This design was run with modified .lib files in place of the original ASAP7 PDK's. Gate delays, capacitances and power were changed (see the excerpt below), so these are not the results of the original ASAP7. The PDK's .lef, .gds and wire RC files are unchanged.

File: src/rtl/vexriscv_dbus_mem_bridge.sv
// Purpose: bridges the VexRiscv dBus to a fixed-latency SRAM port. It splits line refills into DATA_W beats
//          and range-checks every access.
// Latency: beat 0 is issued combinationally in the accept cycle. Every response beat follows its issue by exactly MEM_LATENCY cycles.
// Backpressure: cmd_ready is low while the remaining beats of a multi-beat read are issued. Responses never stall.
//
// Ports:
//   clk, reset                     clock and asynchronous active-high reset
//   dBus_cmd_*                     core command channel (valid/ready, wr, address, data, mask, size)
//   dBus_rsp_*                     response beats (valid, last, data, error), one per read beat
//   mem_req/we/addr/be/wdata       SRAM request, DATA_W aligned
//   mem_rdata                      SRAM read data, valid MEM_LATENCY cycles after a read request
module vexriscv_dbus_mem_bridge #(
    parameter int                DATA_W      = 32,
    parameter int                ADDR_W      = 32,
    parameter int                MEM_LATENCY = 1,
    parameter int                MAX_SIZE    = 6,
    parameter logic [ADDR_W-1:0] ADDR_BASE   = 32'h8000_0000,
    parameter logic [ADDR_W-1:0] ADDR_SIZE   = 32'h0001_0000,
    parameter bit                WRITE_RSP   = 1'b0
) (
    input  logic                clk,
    input  logic                reset,
    input  logic                dBus_cmd_valid,
    output logic                dBus_cmd_ready,
    input  logic                dBus_cmd_payload_wr,
    input  logic                dBus_cmd_payload_uncached,
    input  logic [ADDR_W-1:0]   dBus_cmd_payload_address,
    input  logic [DATA_W-1:0]   dBus_cmd_payload_data,
    input  logic [DATA_W/8-1:0] dBus_cmd_payload_mask,
    input  logic [2:0]          dBus_cmd_payload_size,
    input  logic                dBus_cmd_payload_last,
    output logic                dBus_rsp_valid,
    output logic                dBus_rsp_payload_last,
    output logic [DATA_W-1:0]   dBus_rsp_payload_data,
    output logic                dBus_rsp_payload_error,
    output logic                mem_req,
    output logic                mem_we,
    output logic [ADDR_W-1:0]   mem_addr,
    output logic [DATA_W/8-1:0] mem_be,
    output logic [DATA_W-1:0]   mem_wdata,
    input  logic [DATA_W-1:0]   mem_rdata
);
    localparam int                BYTES      = DATA_W / 8;
    localparam int                LOG_BYTES  = $clog2(BYTES);
    localparam logic [2:0]        LOG_BYTES3 = 3'(LOG_BYTES);
    localparam logic [3:0]        MAX_SIZE4  = 4'(MAX_SIZE);
    localparam logic [ADDR_W-1:0] ALIGN_MASK = ADDR_W'(BYTES - 1);
    localparam logic [ADDR_W-1:0] BEAT_STEP  = ADDR_W'(BYTES);

    typedef enum logic {IDLE, BURST} state_t;

    state_t            state;
    logic [ADDR_W-1:0] burst_addr;
    logic [7:0]        burst_left;   // beats still to issue, including the current one
    logic              burst_err;

    logic              cmd_accept;
    logic [ADDR_W-1:0] cmd_addr;
    logic [ADDR_W:0]   cmd_off;
    logic              cmd_legal;
    logic [7:0]        cmd_beats;

    logic              issue_vld;
    logic              issue_wr;
    logic              issue_err;
    logic              issue_last;
    logic [ADDR_W-1:0] issue_addr;
    logic [BYTES-1:0]  issue_be;
    logic [DATA_W-1:0] issue_wdata;
    logic              load_vld;

    logic [MEM_LATENCY-1:0] pipe_vld;
    logic [MEM_LATENCY-1:0] pipe_err;
    logic [MEM_LATENCY-1:0] pipe_last;
    logic [MEM_LATENCY-1:0] pipe_wr;

    // The core sends these fields, but they carry nothing this bridge needs.
    logic unused_inputs;
    assign unused_inputs = dBus_cmd_payload_uncached ^ dBus_cmd_payload_last;

    assign dBus_cmd_ready = (state == IDLE);
    assign cmd_accept     = dBus_cmd_valid && dBus_cmd_ready;
    assign cmd_addr       = dBus_cmd_payload_address & ~ALIGN_MASK;

    // The window check uses one extra bit so that addresses below ADDR_BASE show up as a borrow.
    assign cmd_off   = {1'b0, cmd_addr} - {1'b0, ADDR_BASE};
    assign cmd_legal = !cmd_off[ADDR_W] && (cmd_off[ADDR_W-1:0] < ADDR_SIZE)
                       && ({1'b0, dBus_cmd_payload_size} <= MAX_SIZE4);

    // Only reads are split into beats. A write is always a single beat.
    always_comb begin
        cmd_beats = 8'd1;
        if (!dBus_cmd_payload_wr && (dBus_cmd_payload_size > LOG_BYTES3))
            cmd_beats = 8'd1 << (dBus_cmd_payload_size - LOG_BYTES3);
    end

    // Beat 0 comes straight from the command. Later beats come from the burst registers.
    always_comb begin
        issue_vld   = 1'b0;
        issue_wr    = 1'b0;
        issue_err   = 1'b0;
        issue_last  = 1'b0;
        issue_addr  = cmd_addr;
        issue_be    = '1;
        issue_wdata = '0;
        if (state == BURST) begin
            issue_vld  = 1'b1;
            issue_err  = burst_err;
            issue_last = (burst_left == 8'd1);
            issue_addr = burst_addr;
        end else if (cmd_accept) begin
            issue_vld  = 1'b1;
            issue_wr   = dBus_cmd_payload_wr;
            issue_err  = !cmd_legal;
            issue_last = (cmd_beats == 8'd1);
            if (dBus_cmd_payload_wr) begin
                issue_be    = dBus_cmd_payload_mask;
                issue_wdata = dBus_cmd_payload_data;
            end
        end
    end

    // Illegal beats never reach memory. They still travel down the response pipe.
    assign mem_req   = issue_vld && !issue_err && !reset;
    assign mem_we    = mem_req && issue_wr;
    assign mem_addr  = mem_req ? issue_addr : '0;
    assign mem_be    = mem_req ? issue_be : '0;
    assign mem_wdata = mem_we ? issue_wdata : '0;

    always_ff @(posedge clk or posedge reset) begin
        if (reset) begin
            state      <= IDLE;
            burst_addr <= '0;
            burst_left <= '0;
            burst_err  <= 1'b0;
        end else begin
            case (state)
                IDLE: begin
                    if (cmd_accept && !dBus_cmd_payload_wr && (cmd_beats > 8'd1)) begin
                        state      <= BURST;
                        burst_addr <= cmd_addr + BEAT_STEP;
                        burst_left <= cmd_beats - 8'd1;
                        burst_err  <= !cmd_legal;
                    end
                end
                BURST: begin
                    burst_addr <= burst_addr + BEAT_STEP;
                    burst_left <= burst_left - 8'd1;
                    if (burst_left == 8'd1)
                        state <= IDLE;
                end
                default: state <= IDLE;
            endcase
        end
    end

    // The response pipe has one stage per cycle of memory latency. This keeps response order
    // and timing identical for legal and illegal beats.
    assign load_vld = issue_vld && (!issue_wr || WRITE_RSP);

    always_ff @(posedge clk or posedge reset) begin
        if (reset) begin
            pipe_vld  <= '0;
            pipe_err  <= '0;
            pipe_last <= '0;
            pipe_wr   <= '0;
        end else begin
            pipe_vld[0]  <= load_vld;
            pipe_err[0]  <= load_vld && issue_err;
            pipe_last[0] <= load_vld && issue_last;
            pipe_wr[0]   <= load_vld && issue_wr;
            for (int i = 1; i < MEM_LATENCY; i++) begin
                pipe_vld[i]  <= pipe_vld[i-1];
                pipe_err[i]  <= pipe_err[i-1];
                pipe_last[i] <= pipe_last[i-1];
                pipe_wr[i]   <= pipe_wr[i-1];
            end
        end
    end

    assign dBus_rsp_valid         = pipe_vld[MEM_LATENCY-1];
    assign dBus_rsp_payload_error = pipe_err[MEM_LATENCY-1];
    assign dBus_rsp_payload_last  = pipe_last[MEM_LATENCY-1];
    assign dBus_rsp_payload_data  = (pipe_vld[MEM_LATENCY-1] && !pipe_err[MEM_LATENCY-1]
                                     && !pipe_wr[MEM_LATENCY-1]) ? mem_rdata : '0;
endmodule

File: config.mk
export PLATFORM = asap7
export DESIGN_NAME = vexriscv_dbus_mem_bridge
export DESIGN_NICKNAME = d
export VERILOG_FILES = /design/src/rtl/vexriscv_dbus_mem_bridge.sv
export SDC_FILE = /design/constraint.sdc
export NUM_CORES = 1
export LEC_CHECK = 0
export ABC_AREA = 1
export BUFFER_PORTS_ARGS = -buffer_cell BUFx2_ASAP7_75t_R
export CORE_MARGIN = 0.5
export CORE_UTILIZATION = 47
export CORNER = TC
export DETAILED_ROUTE_END_ITERATION = 12
export PLACE_DENSITY_LB_ADDON = 0.05
export SYNTH_ARGS = -nofsm -noshare
export SYNTH_HDL_FRONTEND = slang
export SYNTH_SLANG_ARGS = --single-unit
export TC_NLDM_LIB_FILES = /design/modified/asap7sc7p5t_AO_RVT_TT_nldm_211120.lib /design/modified/asap7sc7p5t_INVBUF_RVT_TT_nldm_220122.lib /design/modified/asap7sc7p5t_OA_RVT_TT_nldm_211120.lib /design/modified/asap7sc7p5t_SIMPLE_RVT_TT_nldm_211120.lib /design/modified/asap7sc7p5t_SEQ_RVT_TT_nldm_220123.lib
File: constraint.sdc
# times in ps, capacitances in fF
create_clock -name clk -period 460 [get_ports clk]
set_clock_uncertainty 15 [all_clocks]
set_input_delay 115 -clock clk [delete_from_list [all_inputs] [get_ports clk]]
set_output_delay 115 -clock clk [all_outputs]
set_load 3 [all_outputs]
File: asap7_excerpts/config.mk
# Excerpt of asap7/config.mk
# The design's config.mk overrides what is set with ?=.
export DONT_USE_CELLS          = *x1p*_ASAP7* *xp*_ASAP7*
export DONT_USE_CELLS          += SDF* ICG*
export IO_PLACER_H             ?= M4
export IO_PLACER_V             ?= M5
export MIN_ROUTING_LAYER       ?= M2
export MIN_CLK_ROUTING_LAYER   ?= M4
export MAX_ROUTING_LAYER       ?= M7
File: asap7_excerpts/tech.lef
# Excerpt of asap7/lef/asap7_tech_1x_201209.lef
LAYER M2
  TYPE ROUTING ;
  DIRECTION HORIZONTAL ;
  WIDTH 0.018 ;
  PITCH 0.045 0.036 ;
END M2
LAYER M3
  TYPE ROUTING ;
  DIRECTION VERTICAL ;
  PITCH 0.036 ;
  WIDTH 0.018 ;
END M3
LAYER M4
  TYPE ROUTING ;
  DIRECTION HORIZONTAL ;
  PITCH 0.048 ;
  WIDTH 0.024 ;
END M4
LAYER M5
  TYPE ROUTING ;
  DIRECTION VERTICAL ;
  PITCH 0.048 ;
  WIDTH 0.024 ;
END M5
LAYER M6
  TYPE ROUTING ;
  DIRECTION HORIZONTAL ;
  PITCH 0.064 ;
  WIDTH 0.032 ;
END M6
LAYER M7
  TYPE ROUTING ;
  DIRECTION VERTICAL ;
  PITCH 0.064 ;
  WIDTH 0.032 ;
  TYPE ROUTING ;
  DIRECTION VERTICAL ;
END M7
# Excerpt of asap7/lef/asap7sc7p5t_28_R_1x_220121a.lef
SITE asap7sc7p5t
  CLASS CORE ;
  SIZE 0.054 BY 0.270 ;
END asap7sc7p5t
File: asap7_excerpts/setRC.tcl
# Excerpt of asap7/setRC.tcl
# kohm/um and fF/um, for estimates until the routed wires are extracted.
set_layer_rc -layer M2 -resistance 4.62311E-02 -capacitance 1.84542E-01
set_layer_rc -layer M3 -resistance 3.63251E-02 -capacitance 1.53955E-01
set_layer_rc -layer M4 -resistance 2.03083E-02 -capacitance 1.89434E-01
set_layer_rc -layer M5 -resistance 1.93005E-02 -capacitance 1.71593E-01
set_layer_rc -layer M6 -resistance 1.18619E-02 -capacitance 1.76146E-01
set_layer_rc -layer M7 -resistance 1.25311E-02 -capacitance 1.47030E-01
set_wire_rc -signal -resistance 3.23151E-02 -capacitance 1.73323E-01
set_wire_rc -clock -resistance 5.13971E-02 -capacitance 1.44549E-01
File: asap7_excerpts/modified/cells.lib
/* modified .lib (not the original values) */
/* Excerpt of the modified library that the flow read. Cells: for some kinds of gate, the type with
   the most instances after synthesis. It also covers part of the worst setup path after synthesis.
   Some of that path's arcs have their delay table, with only the index points near the path's slews
   and loads. Where several tables fit an arc's edges, the slowest sets its delay; tables that set
   no delay on this path are left out. The other tables are samples, cut to their first index
   points. Units and nominal conditions, the same in each file, are given once. Everything else is
   left out. */
/* /design/modified/asap7sc7p5t_AO_RVT_TT_nldm_211120.lib (modified) */
library (asap7sc7p5t_AO_RVT_TT_nldm_211120) {
  delay_model : table_lookup;
  capacitive_load_unit (1,ff);
  leakage_power_unit : "1pW";
  time_unit : "1ps";
  voltage_unit : "1V";
  nom_voltage : 0.7;
  lu_table_template (delay_template_7x7_x1) {
    variable_1 : input_net_transition;
    variable_2 : total_output_net_capacitance;
  }
  cell (AO21x1_ASAP7_75t_R) {
    area : 0.08748;
    leakage_power () {
      value : 55.8132;
    }
    pin (Y) {
      direction : output;
      function : "(A1 * A2) + (B)";
      timing () {
        related_pin : "A1";
        timing_sense : positive_unate;
        timing_type : combinational;
        cell_rise (delay_template_7x7_x1) {
          index_1 ("5, 10");
          index_2 ("0.72, 1.44, 2.88");
          values ( \
            "30.9644, 37.042, 48.0855", \
            "33.0219, 39.0965, 50.1299" \
          );
        }
      }
    }
    pin (A1) {
      direction : input;
      capacitance : 0.467061;
    }
    pin (A2) {
      direction : input;
      capacitance : 0.478817;
    }
    pin (B) {
      direction : input;
      capacitance : 0.479419;
    }
  }
}
/* /design/modified/asap7sc7p5t_INVBUF_RVT_TT_nldm_220122.lib (modified) */
library (asap7sc7p5t_INVBUF_RVT_TT_nldm_211120) {
  lu_table_template (delay_template_7x7_x1) {
    variable_1 : input_net_transition;
    variable_2 : total_output_net_capacitance;
  }
  power_lut_template (power_template_7x7_x1) {
    variable_1 : input_transition_time;
    variable_2 : total_output_net_capacitance;
  }
  cell (BUFx2_ASAP7_75t_R) {
    area : 0.0729;
    leakage_power () {
      value : 65.4845;
    }
    pin (Y) {
      direction : output;
      function : "A";
      internal_power () {
        related_pin : "A";
        rise_power (power_template_7x7_x1) {
          index_1 ("5, 10, 20");
          index_2 ("1.44, 2.88");
          values ( \
            "0.135559, 0.142041", \
            "0.132715, 0.13866", \
            "0.126798, 0.130592" \
          );
        }
      }
    }
    pin (A) {
      direction : input;
      capacitance : 0.438109;
    }
  }
  cell (BUFx4f_ASAP7_75t_R) {
    area : 0.11664;
    pin (Y) {
      direction : output;
      function : "A";
      timing () {
        related_pin : "A";
        timing_sense : positive_unate;
        timing_type : combinational;
        cell_rise (delay_template_7x7_x1) {
          index_1 ("10, 20, 40");
          index_2 ("2.88, 5.76");
          values ( \
            "26.6667, 31.556", \
            "31.5265, 36.3566", \
            "39.0348, 44.0165" \
          );
        }
      }
    }
    pin (A) {
      direction : input;
      capacitance : 0.823436;
    }
  }
  cell (INVx1_ASAP7_75t_R) {
    area : 0.04374;
    leakage_power () {
      value : 21.9983;
    }
    pin (Y) {
      direction : output;
      function : "!A";
      timing () {
        related_pin : "A";
        timing_sense : negative_unate;
        timing_type : combinational;
        cell_rise (delay_template_7x7_x1) {
          index_1 ("5, 10");
          index_2 ("0.72, 1.44, 2.88");
          values ( \
            "10.7752, 15.3524, 24.2978", \
            "13.571, 18.1208, 27.0081" \
          );
        }
      }
    }
    pin (A) {
      direction : input;
      capacitance : 0.508341;
    }
  }
}
/* /design/modified/asap7sc7p5t_OA_RVT_TT_nldm_211120.lib (modified) */
library (asap7sc7p5t_OA_RVT_TT_nldm_211120) {
  lu_table_template (delay_template_7x7_x1) {
    variable_1 : input_net_transition;
    variable_2 : total_output_net_capacitance;
  }
  cell (OAI21x1_ASAP7_75t_R) {
    area : 0.11664;
    leakage_power () {
      value : 81.2493;
    }
    pin (Y) {
      direction : output;
      function : "(!A1 * !A2) + (!B)";
      timing () {
        related_pin : "B";
        timing_sense : negative_unate;
        timing_type : combinational;
        when : "(!A1 * A2)";
        cell_fall (delay_template_7x7_x1) {
          index_1 ("10, 20, 40");
          index_2 ("0.72, 1.44, 2.88");
          values ( \
            "9.52095, 11.526, 15.6187", \
            "12.0455, 14.5561, 18.7918", \
            "15.4991, 18.8602, 24.3106" \
          );
        }
      }
    }
    pin (A1) {
      direction : input;
      capacitance : 0.912168;
    }
    pin (A2) {
      direction : input;
      capacitance : 0.781048;
    }
    pin (B) {
      direction : input;
      capacitance : 1.02557;
    }
  }
}
/* /design/modified/asap7sc7p5t_SIMPLE_RVT_TT_nldm_211120.lib (modified) */
library (asap7sc7p5t_SIMPLE_RVT_TT_nldm_211120) {
  lu_table_template (delay_template_7x7_x1) {
    variable_1 : input_net_transition;
    variable_2 : total_output_net_capacitance;
  }
  power_lut_template (power_template_7x7_x1) {
    variable_1 : input_transition_time;
    variable_2 : total_output_net_capacitance;
  }
  cell (AND3x1_ASAP7_75t_R) {
    area : 0.08748;
    leakage_power () {
      value : 40.304;
    }
    pin (Y) {
      direction : output;
      function : "(A * B * C)";
      timing () {
        related_pin : "A";
        timing_sense : positive_unate;
        timing_type : combinational;
        cell_rise (delay_template_7x7_x1) {
          index_1 ("10, 20, 40");
          index_2 ("0.72, 1.44, 2.88");
          values ( \
            "22.271, 25.9476, 32.0861", \
            "25.0225, 28.5933, 34.7923", \
            "29.7005, 33.3785, 39.6561" \
          );
        }
      }
      internal_power () {
        related_pin : "C";
        rise_power (power_template_7x7_x1) {
          index_1 ("5, 10");
          index_2 ("0.72, 1.44, 2.88");
          values ( \
            "0.0499979, 0.0521789, 0.054523", \
            "0.0483538, 0.0504348, 0.052793" \
          );
        }
      }
    }
    pin (A) {
      direction : input;
      capacitance : 0.442316;
    }
    pin (B) {
      direction : input;
      capacitance : 0.414761;
    }
    pin (C) {
      direction : input;
      capacitance : 0.414217;
    }
  }
  cell (NAND2x1_ASAP7_75t_R) {
    area : 0.08748;
    leakage_power () {
      value : 44.7054;
    }
    pin (Y) {
      direction : output;
      function : "(!A) + (!B)";
      timing () {
        related_pin : "A";
        timing_sense : negative_unate;
        timing_type : combinational;
        cell_rise (delay_template_7x7_x1) {
          index_1 ("5, 10");
          index_2 ("0.72, 1.44, 2.88");
          values ( \
            "12.7638, 16.4098, 23.521", \
            "14.8738, 18.6394, 25.7269" \
          );
        }
      }
    }
    pin (A) {
      direction : input;
      capacitance : 0.802048;
    }
    pin (B) {
      direction : input;
      capacitance : 0.802168;
    }
  }
  cell (NOR2x1_ASAP7_75t_R) {
    area : 0.08748;
    leakage_power () {
      value : 53.3408;
    }
    pin (Y) {
      direction : output;
      function : "(!A * !B)";
    }
    pin (A) {
      direction : input;
      capacitance : 0.720979;
    }
    pin (B) {
      direction : input;
      capacitance : 0.73237;
    }
  }
  cell (NOR2x2_ASAP7_75t_R) {
    area : 0.1458;
    pin (Y) {
      direction : output;
      function : "(!A * !B)";
      timing () {
        related_pin : "B";
        timing_sense : negative_unate;
        timing_type : combinational;
        cell_rise (delay_template_7x7_x1) {
          index_1 ("10, 20");
          index_2 ("1.44, 2.88");
          values ( \
            "14.3419, 18.6664", \
            "18.0209, 23.2145" \
          );
        }
      }
    }
    pin (A) {
      direction : input;
      capacitance : 1.39017;
    }
    pin (B) {
      direction : input;
      capacitance : 1.4766;
    }
  }
  cell (OR3x1_ASAP7_75t_R) {
    area : 0.08748;
    leakage_power () {
      value : 44.4539;
    }
    pin (Y) {
      direction : output;
      function : "(A) + (B) + (C)";
      timing () {
        related_pin : "B";
        timing_sense : positive_unate;
        timing_type : combinational;
        cell_fall (delay_template_7x7_x1) {
          index_1 ("5, 10, 20");
          index_2 ("1.44, 2.88");
          values ( \
            "34.4424, 41.0112", \
            "35.6934, 42.2843", \
            "38.3541, 44.9412" \
          );
        }
      }
    }
    pin (A) {
      direction : input;
      capacitance : 0.585594;
    }
    pin (B) {
      direction : input;
      capacitance : 0.547531;
    }
    pin (C) {
      direction : input;
      capacitance : 0.547815;
    }
  }
  cell (TIEHIx1_ASAP7_75t_R) {
    area : 0.04374;
    leakage_power () {
      value : 0.692698;
    }
    pin (H) {
      direction : output;
      function : "1";
    }
  }
  cell (XOR2x2_ASAP7_75t_R) {
    area : 0.16038;
    leakage_power () {
      value : 138.791;
    }
    pin (Y) {
      direction : output;
      function : "(A * !B) + (!A * B)";
      timing () {
        related_pin : "A";
        timing_sense : positive_unate;
        timing_type : combinational;
        when : "!B";
        cell_rise (delay_template_7x7_x1) {
          index_1 ("5, 10");
          index_2 ("1.44, 2.88, 5.76");
          values ( \
            "22.6214, 26.4579, 33.033", \
            "23.806, 27.6399, 34.2149" \
          );
        }
      }
    }
    pin (A) {
      direction : input;
      capacitance : 0.616961;
    }
    pin (B) {
      direction : input;
      capacitance : 0.651261;
    }
  }
}
/* /design/modified/asap7sc7p5t_SEQ_RVT_TT_nldm_220123.lib (modified) */
library (asap7sc7p5t_SEQ_RVT_TT_nldm_220123) {
  lu_table_template (delay_template_7x7) {
    variable_1 : input_net_transition;
    variable_2 : total_output_net_capacitance;
  }
  power_lut_template (passive_power_template_7x1) {
    variable_1 : input_transition_time;
  }
  cell (DFFASRHQNx1_ASAP7_75t_R) {
    area : 0.37908;
    leakage_power () {
      value : 138.506;
    }
    pin (QN) {
      direction : output;
      function : "IQN";
      timing () {
        related_pin : "CLK";
        timing_sense : non_unate;
        timing_type : rising_edge;
        cell_rise (delay_template_7x7) {
          index_1 ("5, 10, 20");
          index_2 ("0.72, 1.44");
          values ( \
            "60.5175, 66.6377", \
            "62.5526, 68.6708", \
            "66.512, 72.6506" \
          );
        }
      }
    }
    pin (CLK) {
      direction : input;
      capacitance : 0.36569;
      internal_power () {
        when : "(!D * !RESETN * !SETN * !QN)";
        rise_power (passive_power_template_7x1) {
          index_1 ("5, 10");
          values ( \
            "0.229632, 0.227133" \
          );
        }
      }
    }
    pin (D) {
      direction : input;
      capacitance : 0.443726;
    }
    pin (RESETN) {
      direction : input;
      capacitance : 0.584434;
    }
    pin (SETN) {
      direction : input;
      capacitance : 0.852766;
    }
    ff (IQN,IQNN) {
      clear : "!SETN";
      clocked_on : "CLK";
      next_state : "!D";
      preset : "!RESETN";
    }
  }
}
The following results are with the modified .lib, not the original.
## Cells and area after synthesis, for the excerpt's cell types

Cells by type:

| cell | count | area of all instances (um^2) |
|---|---|---|
| AND3x1 | 121 | 10.585 |
| BUFx2 | 121 | 8.821 |
| OAI21x1 | 55 | 6.415 |
| NOR2x1 | 46 | 4.024 |
| DFFASRHQNx1 | 43 | 16.300 |
| INVx1 | 40 | 1.750 |
| NAND2x1 | 28 | 2.449 |
| AO21x1 | 23 | 2.012 |
| OR3x1 | 15 | 1.312 |
| XOR2x2 | 11 | 1.764 |
| NOR2x2 | 4 | 0.583 |
| BUFx4f | 1 | 0.117 |
| TIEHIx1 | 1 | 0.044 |
| other types (20) | 119 | 13.807 |
| total | 628 | 69.984 |

## Cell delays on the worst setup path before layout

OpenSTA, ideal clock, no wires.

| launch | value |
|---|---|
| path type | input to output |
| arrival at the input port | 115.0 ps |

Arc by arc:

| cell | timing arc | transitions | input transition (ps) | load capacitance (fF) | arc delay (ps) | output arrival (ps) |
|---|---|---|---|---|---|---|
| OR4x1 | D to Y | fall to fall | 0.0 | 0.55 | 38.5 | 153.5 |
| OR3x1 | B to Y | fall to fall | 14.2 | 1.56 | 37.4 | 190.9 |
| OAI21x1 | A2 to Y | fall to rise | 19.6 | 1.02 | 14.9 | 205.7 |
| OAI21x1 | B to Y | rise to fall | 17.7 | 1.87 | 15.1 | 220.8 |
| NOR2x2 | B to Y | fall to rise | 19.9 | 2.58 | 22.1 | 242.9 |
| BUFx4f | A to Y | rise to rise | 26.8 | 4.57 | 36.9 | 279.9 |
| BUFx3 | A to Y | rise to rise | 21.4 | 4.42 | 37.3 | 317.2 |
| AND3x1 | A to Y | rise to rise | 25.5 | 0.44 | 24.9 | 342.1 |
| BUFx2 | A to Y | rise to rise | 10.4 | 3.00 | 33.2 | 375.3 |

| end of the path | value |
|---|---|
| arrival | 375.3 ps |
| required time | 330.0 ps |
| slack | -45.3 ps |

The following results are with the modified .lib, not the original.
==> run_results.csv <==
group,metric,value,unit
placement,dpl.hpwl,1251,um
setup_path,path_cells,"BUFx2 -> OR4x1 -> OR3x1 -> OAI21x1 -> OAI21x1 -> NOR2x2 -> BUFx6f -> AND3x1 -> BUFx6f",
clocking,cts_sinks,43,
timing,hold_viol,0,
synth,synthAdderAreaFrac,0,%
timing,post-route-period-util,113.8,%
layout,stdcell_count,895,
clocking,clockBufferDepth,2,
clocking,clk_latency,85,ps
placement,place.gp.congestion,0.5620,
placement,placedCellCount,883,
route,vias,5866,
clocking,hold_buffers,0,
power_and_ir_drop,leakagePower,0.05609,uW
setup_path,cp_max_fo,18,
timing,setup_viol,68,
floorplanning,rows,45,
status,status,"finished, violations left",
synth,yosysSeqAreaShare,23.29,%
global_route,grt_pass1_vias,5734,
setup_path,end_kind,"output pin",
timing,finalWorstSetupSlack,-63.67,ps
floorplanning,die_h,13.20,um
clocking,root_buffer,"BUFx4",
clocking,cts_tree,"built",
route,avgRoutedWirePerCell,1.768,um
status,violations,"setup timing",
timing,tns,-4022,ps
placement,port_buffers,208,
power_and_ir_drop,power_density,1613,nW/um^2
synth,syn_area_per_cell,0.1114,sq um
hold_path,hold_class,"input pin to flop",
clocking,path_clk_slew,35,ps
setup_path,timing.rr.start,"state",
layout,fillers,881,
hold_path,holdPathStages,4,
global_route,grt_pass1_wl,2505,um
setup_path,startpoint_type,"input pin",
setup_path,worst-path-buf-inv,3,
setup_path,cp.depth,9,
setup_path,startpoint,"dBus_cmd_payload_address[17]",
layout,nNetsFinal,914,
global_route,grt_overflow,0,
layout,fin_area,90.85,sq um
synth,async_reset_ff_share,100.0,%
flow_run,drv_cap,0,
synth,synth_comb_area_leader,"simple AND/OR/NAND/NOR gates",
synth,synth_compound_area_share,17.21,%
floorplanning,die_x,13.20,um
timing,report.final.slew_viol_count,0,
timing,fmax,1910,MHz
route,firstDrtPassIters,4,
power_and_ir_drop,ir_drop,0.8638,mV
timing,relSlewSlack,20.79,%
synth,syn_inst,628,
route,wl_m3,834,um
synth,synth_flop_cell,"DFFASRHQNx1",
setup_path,worstSetupPathType,"input pin to output pin",
synth,yosys_warnings,1,
setup_path,critPathSlowestCell,"BUFx6f",
timing,holdWs,45.82,ps
route,avgViaCountPerCell,6.554,
synth,synth-simple-area-share,36.81,%
hold_path,min_from,"dBus_cmd_payload_address[2]",
route,drt-m2-wl,550,um
route,wirelength,1582,um
route,ant_nets,0,
floorplanning,start_util,47.41,%
setup_path,path_delay_family,"simple AND/OR/NAND/NOR gates",
setup_path,cp_slowest_stage_delay,46,ps
setup_path,worstPathArrival,394,ps
timing,rsz0062_at_grt,"yes",
synth,synth.distinct_cells,33,
floorplanning,io_pins,215,
route,dr.first_iter.drc_count,146,
global_route,grt.total_usage,10.76,%
placement,post_dp_cell_area,83.95,sq um
synth,ys_top_cells_by_area,"DFFASRHQNx1 (23%), AND3x1 (15%), BUFx2 (13%)",
floorplanning,die_area,174.3,sq um
layout,syn2layout_area_growth,29.81,%
synth,synth-xor-area-share,3.708,%
floorplanning,coreArea,147.6,sq um
layout,drive_gt1_share,44.47,%
timing,tightest_slew,253.5,ps
route,wl_m4,117,um
clocking,cts_htree_levels,2,
synth,ys_ff_latch,43,
layout,diodes,0,
global_route,grt_max_degree,44,
synth,synth_top_area_cell,"DFFASRHQNx1",
synth,ys_top_cells_by_count,"AND3x1 (121), BUFx2 (121), OAI21x1 (55)",
route,drc_errors,0,
setup_path,critPathRequiredTime,330,ps
setup_path,reg2reg_depth,9,
synth,synth_area,69.98,sq um
timing,fin_crit,523.7,ps
synth,yosysTopAreaCellShare,23.29,%
clocking,cts_inserted_buffers,5,
## path summary, 6_finish.rpt
kind                                   to  slack, ps
hold reg to reg             burst_addr[6]         48
setup reg to reg           burst_addr[14]         26
hold / removal              burst_addr[2]         46
setup / recovery            mem_wdata[25]        -64
max in group asynchronous   burst_addr[8]        296
min in group asynchronous   burst_left[3]         84
## report_power, final
group / switching [uW] / internal, uW / leakage (uW)
combinational: 10.1 / 10.8 / 0.0518
clock: 32.8 / 23.2 / 0.000489
sequential: 0 / 69.7 / 0.00378
## area by class of cell
cell class / count / area (sq um) / area share [%]
tap: 90 / 2.624 / 2.889
clock inverter: 1 / 0.1021 / 0.1123
tie: 45 / 1.968 / 2.167
inverter: 46 / 2.172 / 2.391
timing repair buffer: 265 / 26.36 / 29.02
multi-input combinational: 399 / 40.61 / 44.70
clock buffer: 6 / 0.7144 / 0.7864
sequential: 43 / 16.30 / 17.94
## stage by stage
| stage | utilization (%) | power (uW) | setup slack (ps) |
|---|---|---|---|
| 5_1_grt | 61.54 | 152.3 | -74.21 |
| 6_report | 61.54 | 146.6 | -63.67 |
| 3_3_place_gp | 56.87 | 92.66 | -70.65 |
| 3_5_place_dp | 56.87 | 92.93 | -73.19 |
| 4_1_cts | 59.14 | 148.0 | -76.71 |
| 2_1_floorplan | - | 77.17 | -30.36 |
## cells in the final DEF, fill, tap and decap left out
master / synthesis / layout
NOR2x2: 4 / 6
BUFx6f: 7 / 82
BUFx3: 7 / 39
INVx1: 40 / 36
OAI22x1: 22 / 22
BUFx12f: 2 / 2
AND4x1: 4 / 4
AND4x2: 1 / 1
AO21x2: 2 / 2
BUFx10: 0 / 1
NOR3x1: 2 / 2
OR3x1: 15 / 15
INVx5: 0 / 1
NAND2x1: 28 / 28
TIEHIx1: 1 / 43
DFFASRHQNx1: 43 / 43
OR2x4: 0 / 1
OR4x1: 3 / 3
OA21x2: 2 / 2
NAND2x2: 4 / 4
OAI21x1: 55 / 55
OR2x2: 9 / 8
NOR2x1: 46 / 44
XNOR2x2: 3 / 3
INVx2: 6 / 9
AND3x1: 121 / 121
AND2x4: 2 / 3
AO21x1: 23 / 23
AND2x2: 35 / 34
XOR2x2: 11 / 11
BUFx4f: 1 / 2
BUFx4: 0 / 6
INVx3: 0 / 1
NAND3x1: 4 / 4
XOR2x1: 2 / 2
TIELOx1: 1 / 2
BUFx2: 121 / 139
NAND3x2: 1 / 1
## metal layers
| metal | GRT usage [%] | up-vias | part of all wire (%) |
|---|---|---|---|
| M4 | 3.105 | 142 | 7.4 |
| M5 | 3.666 | 0 | 5.1 |
| M1 | - | 2286 | - |
| M2 | 21.34 | 3091 | 35 |
| M7 | 0 | - | 0 |
| M3 | 23.77 | 347 | 53 |
| M6 | 0 | 0 | 0 |
## cells by family (layout without fill, tap and decap cells)
| kind of cell | count (synthesis) | after routing |
|---|---|---|
| AO/OA/AOI/OAI | 104 | 104 |
| XOR/XNOR | 16 | 16 |
| buffers and inverters | 184 | 318 |
| flip-flops | 43 | 43 |
| other | 2 | 45 |
| AND/OR/NAND/NOR | 279 | 279 |
## worst min-delay path, cell delays in order
cell     delay [ps]
BUFx2            21
NAND2x1          11
OAI21x1          13
OAI21x1          10
## what timing repair did
action,4_1_cts,5_1_grt
pin swaps,6,2
hold endpoints to repair,0,0
setup buffers,1,3
cloned,0,1
gates resized for setup,67,84
endpoints found under the setup margin,68,107
## sequential cells by signal, indices dropped and copies added, names as in the netlist
name	count
dBus_rsp_valid	1
dBus_rsp_payload_error	1
state	1
dBus_rsp_payload_last	1
burst_err	1
burst_addr	30
burst_left	8
No activity file was read; power rests on OpenSTA's default activity.
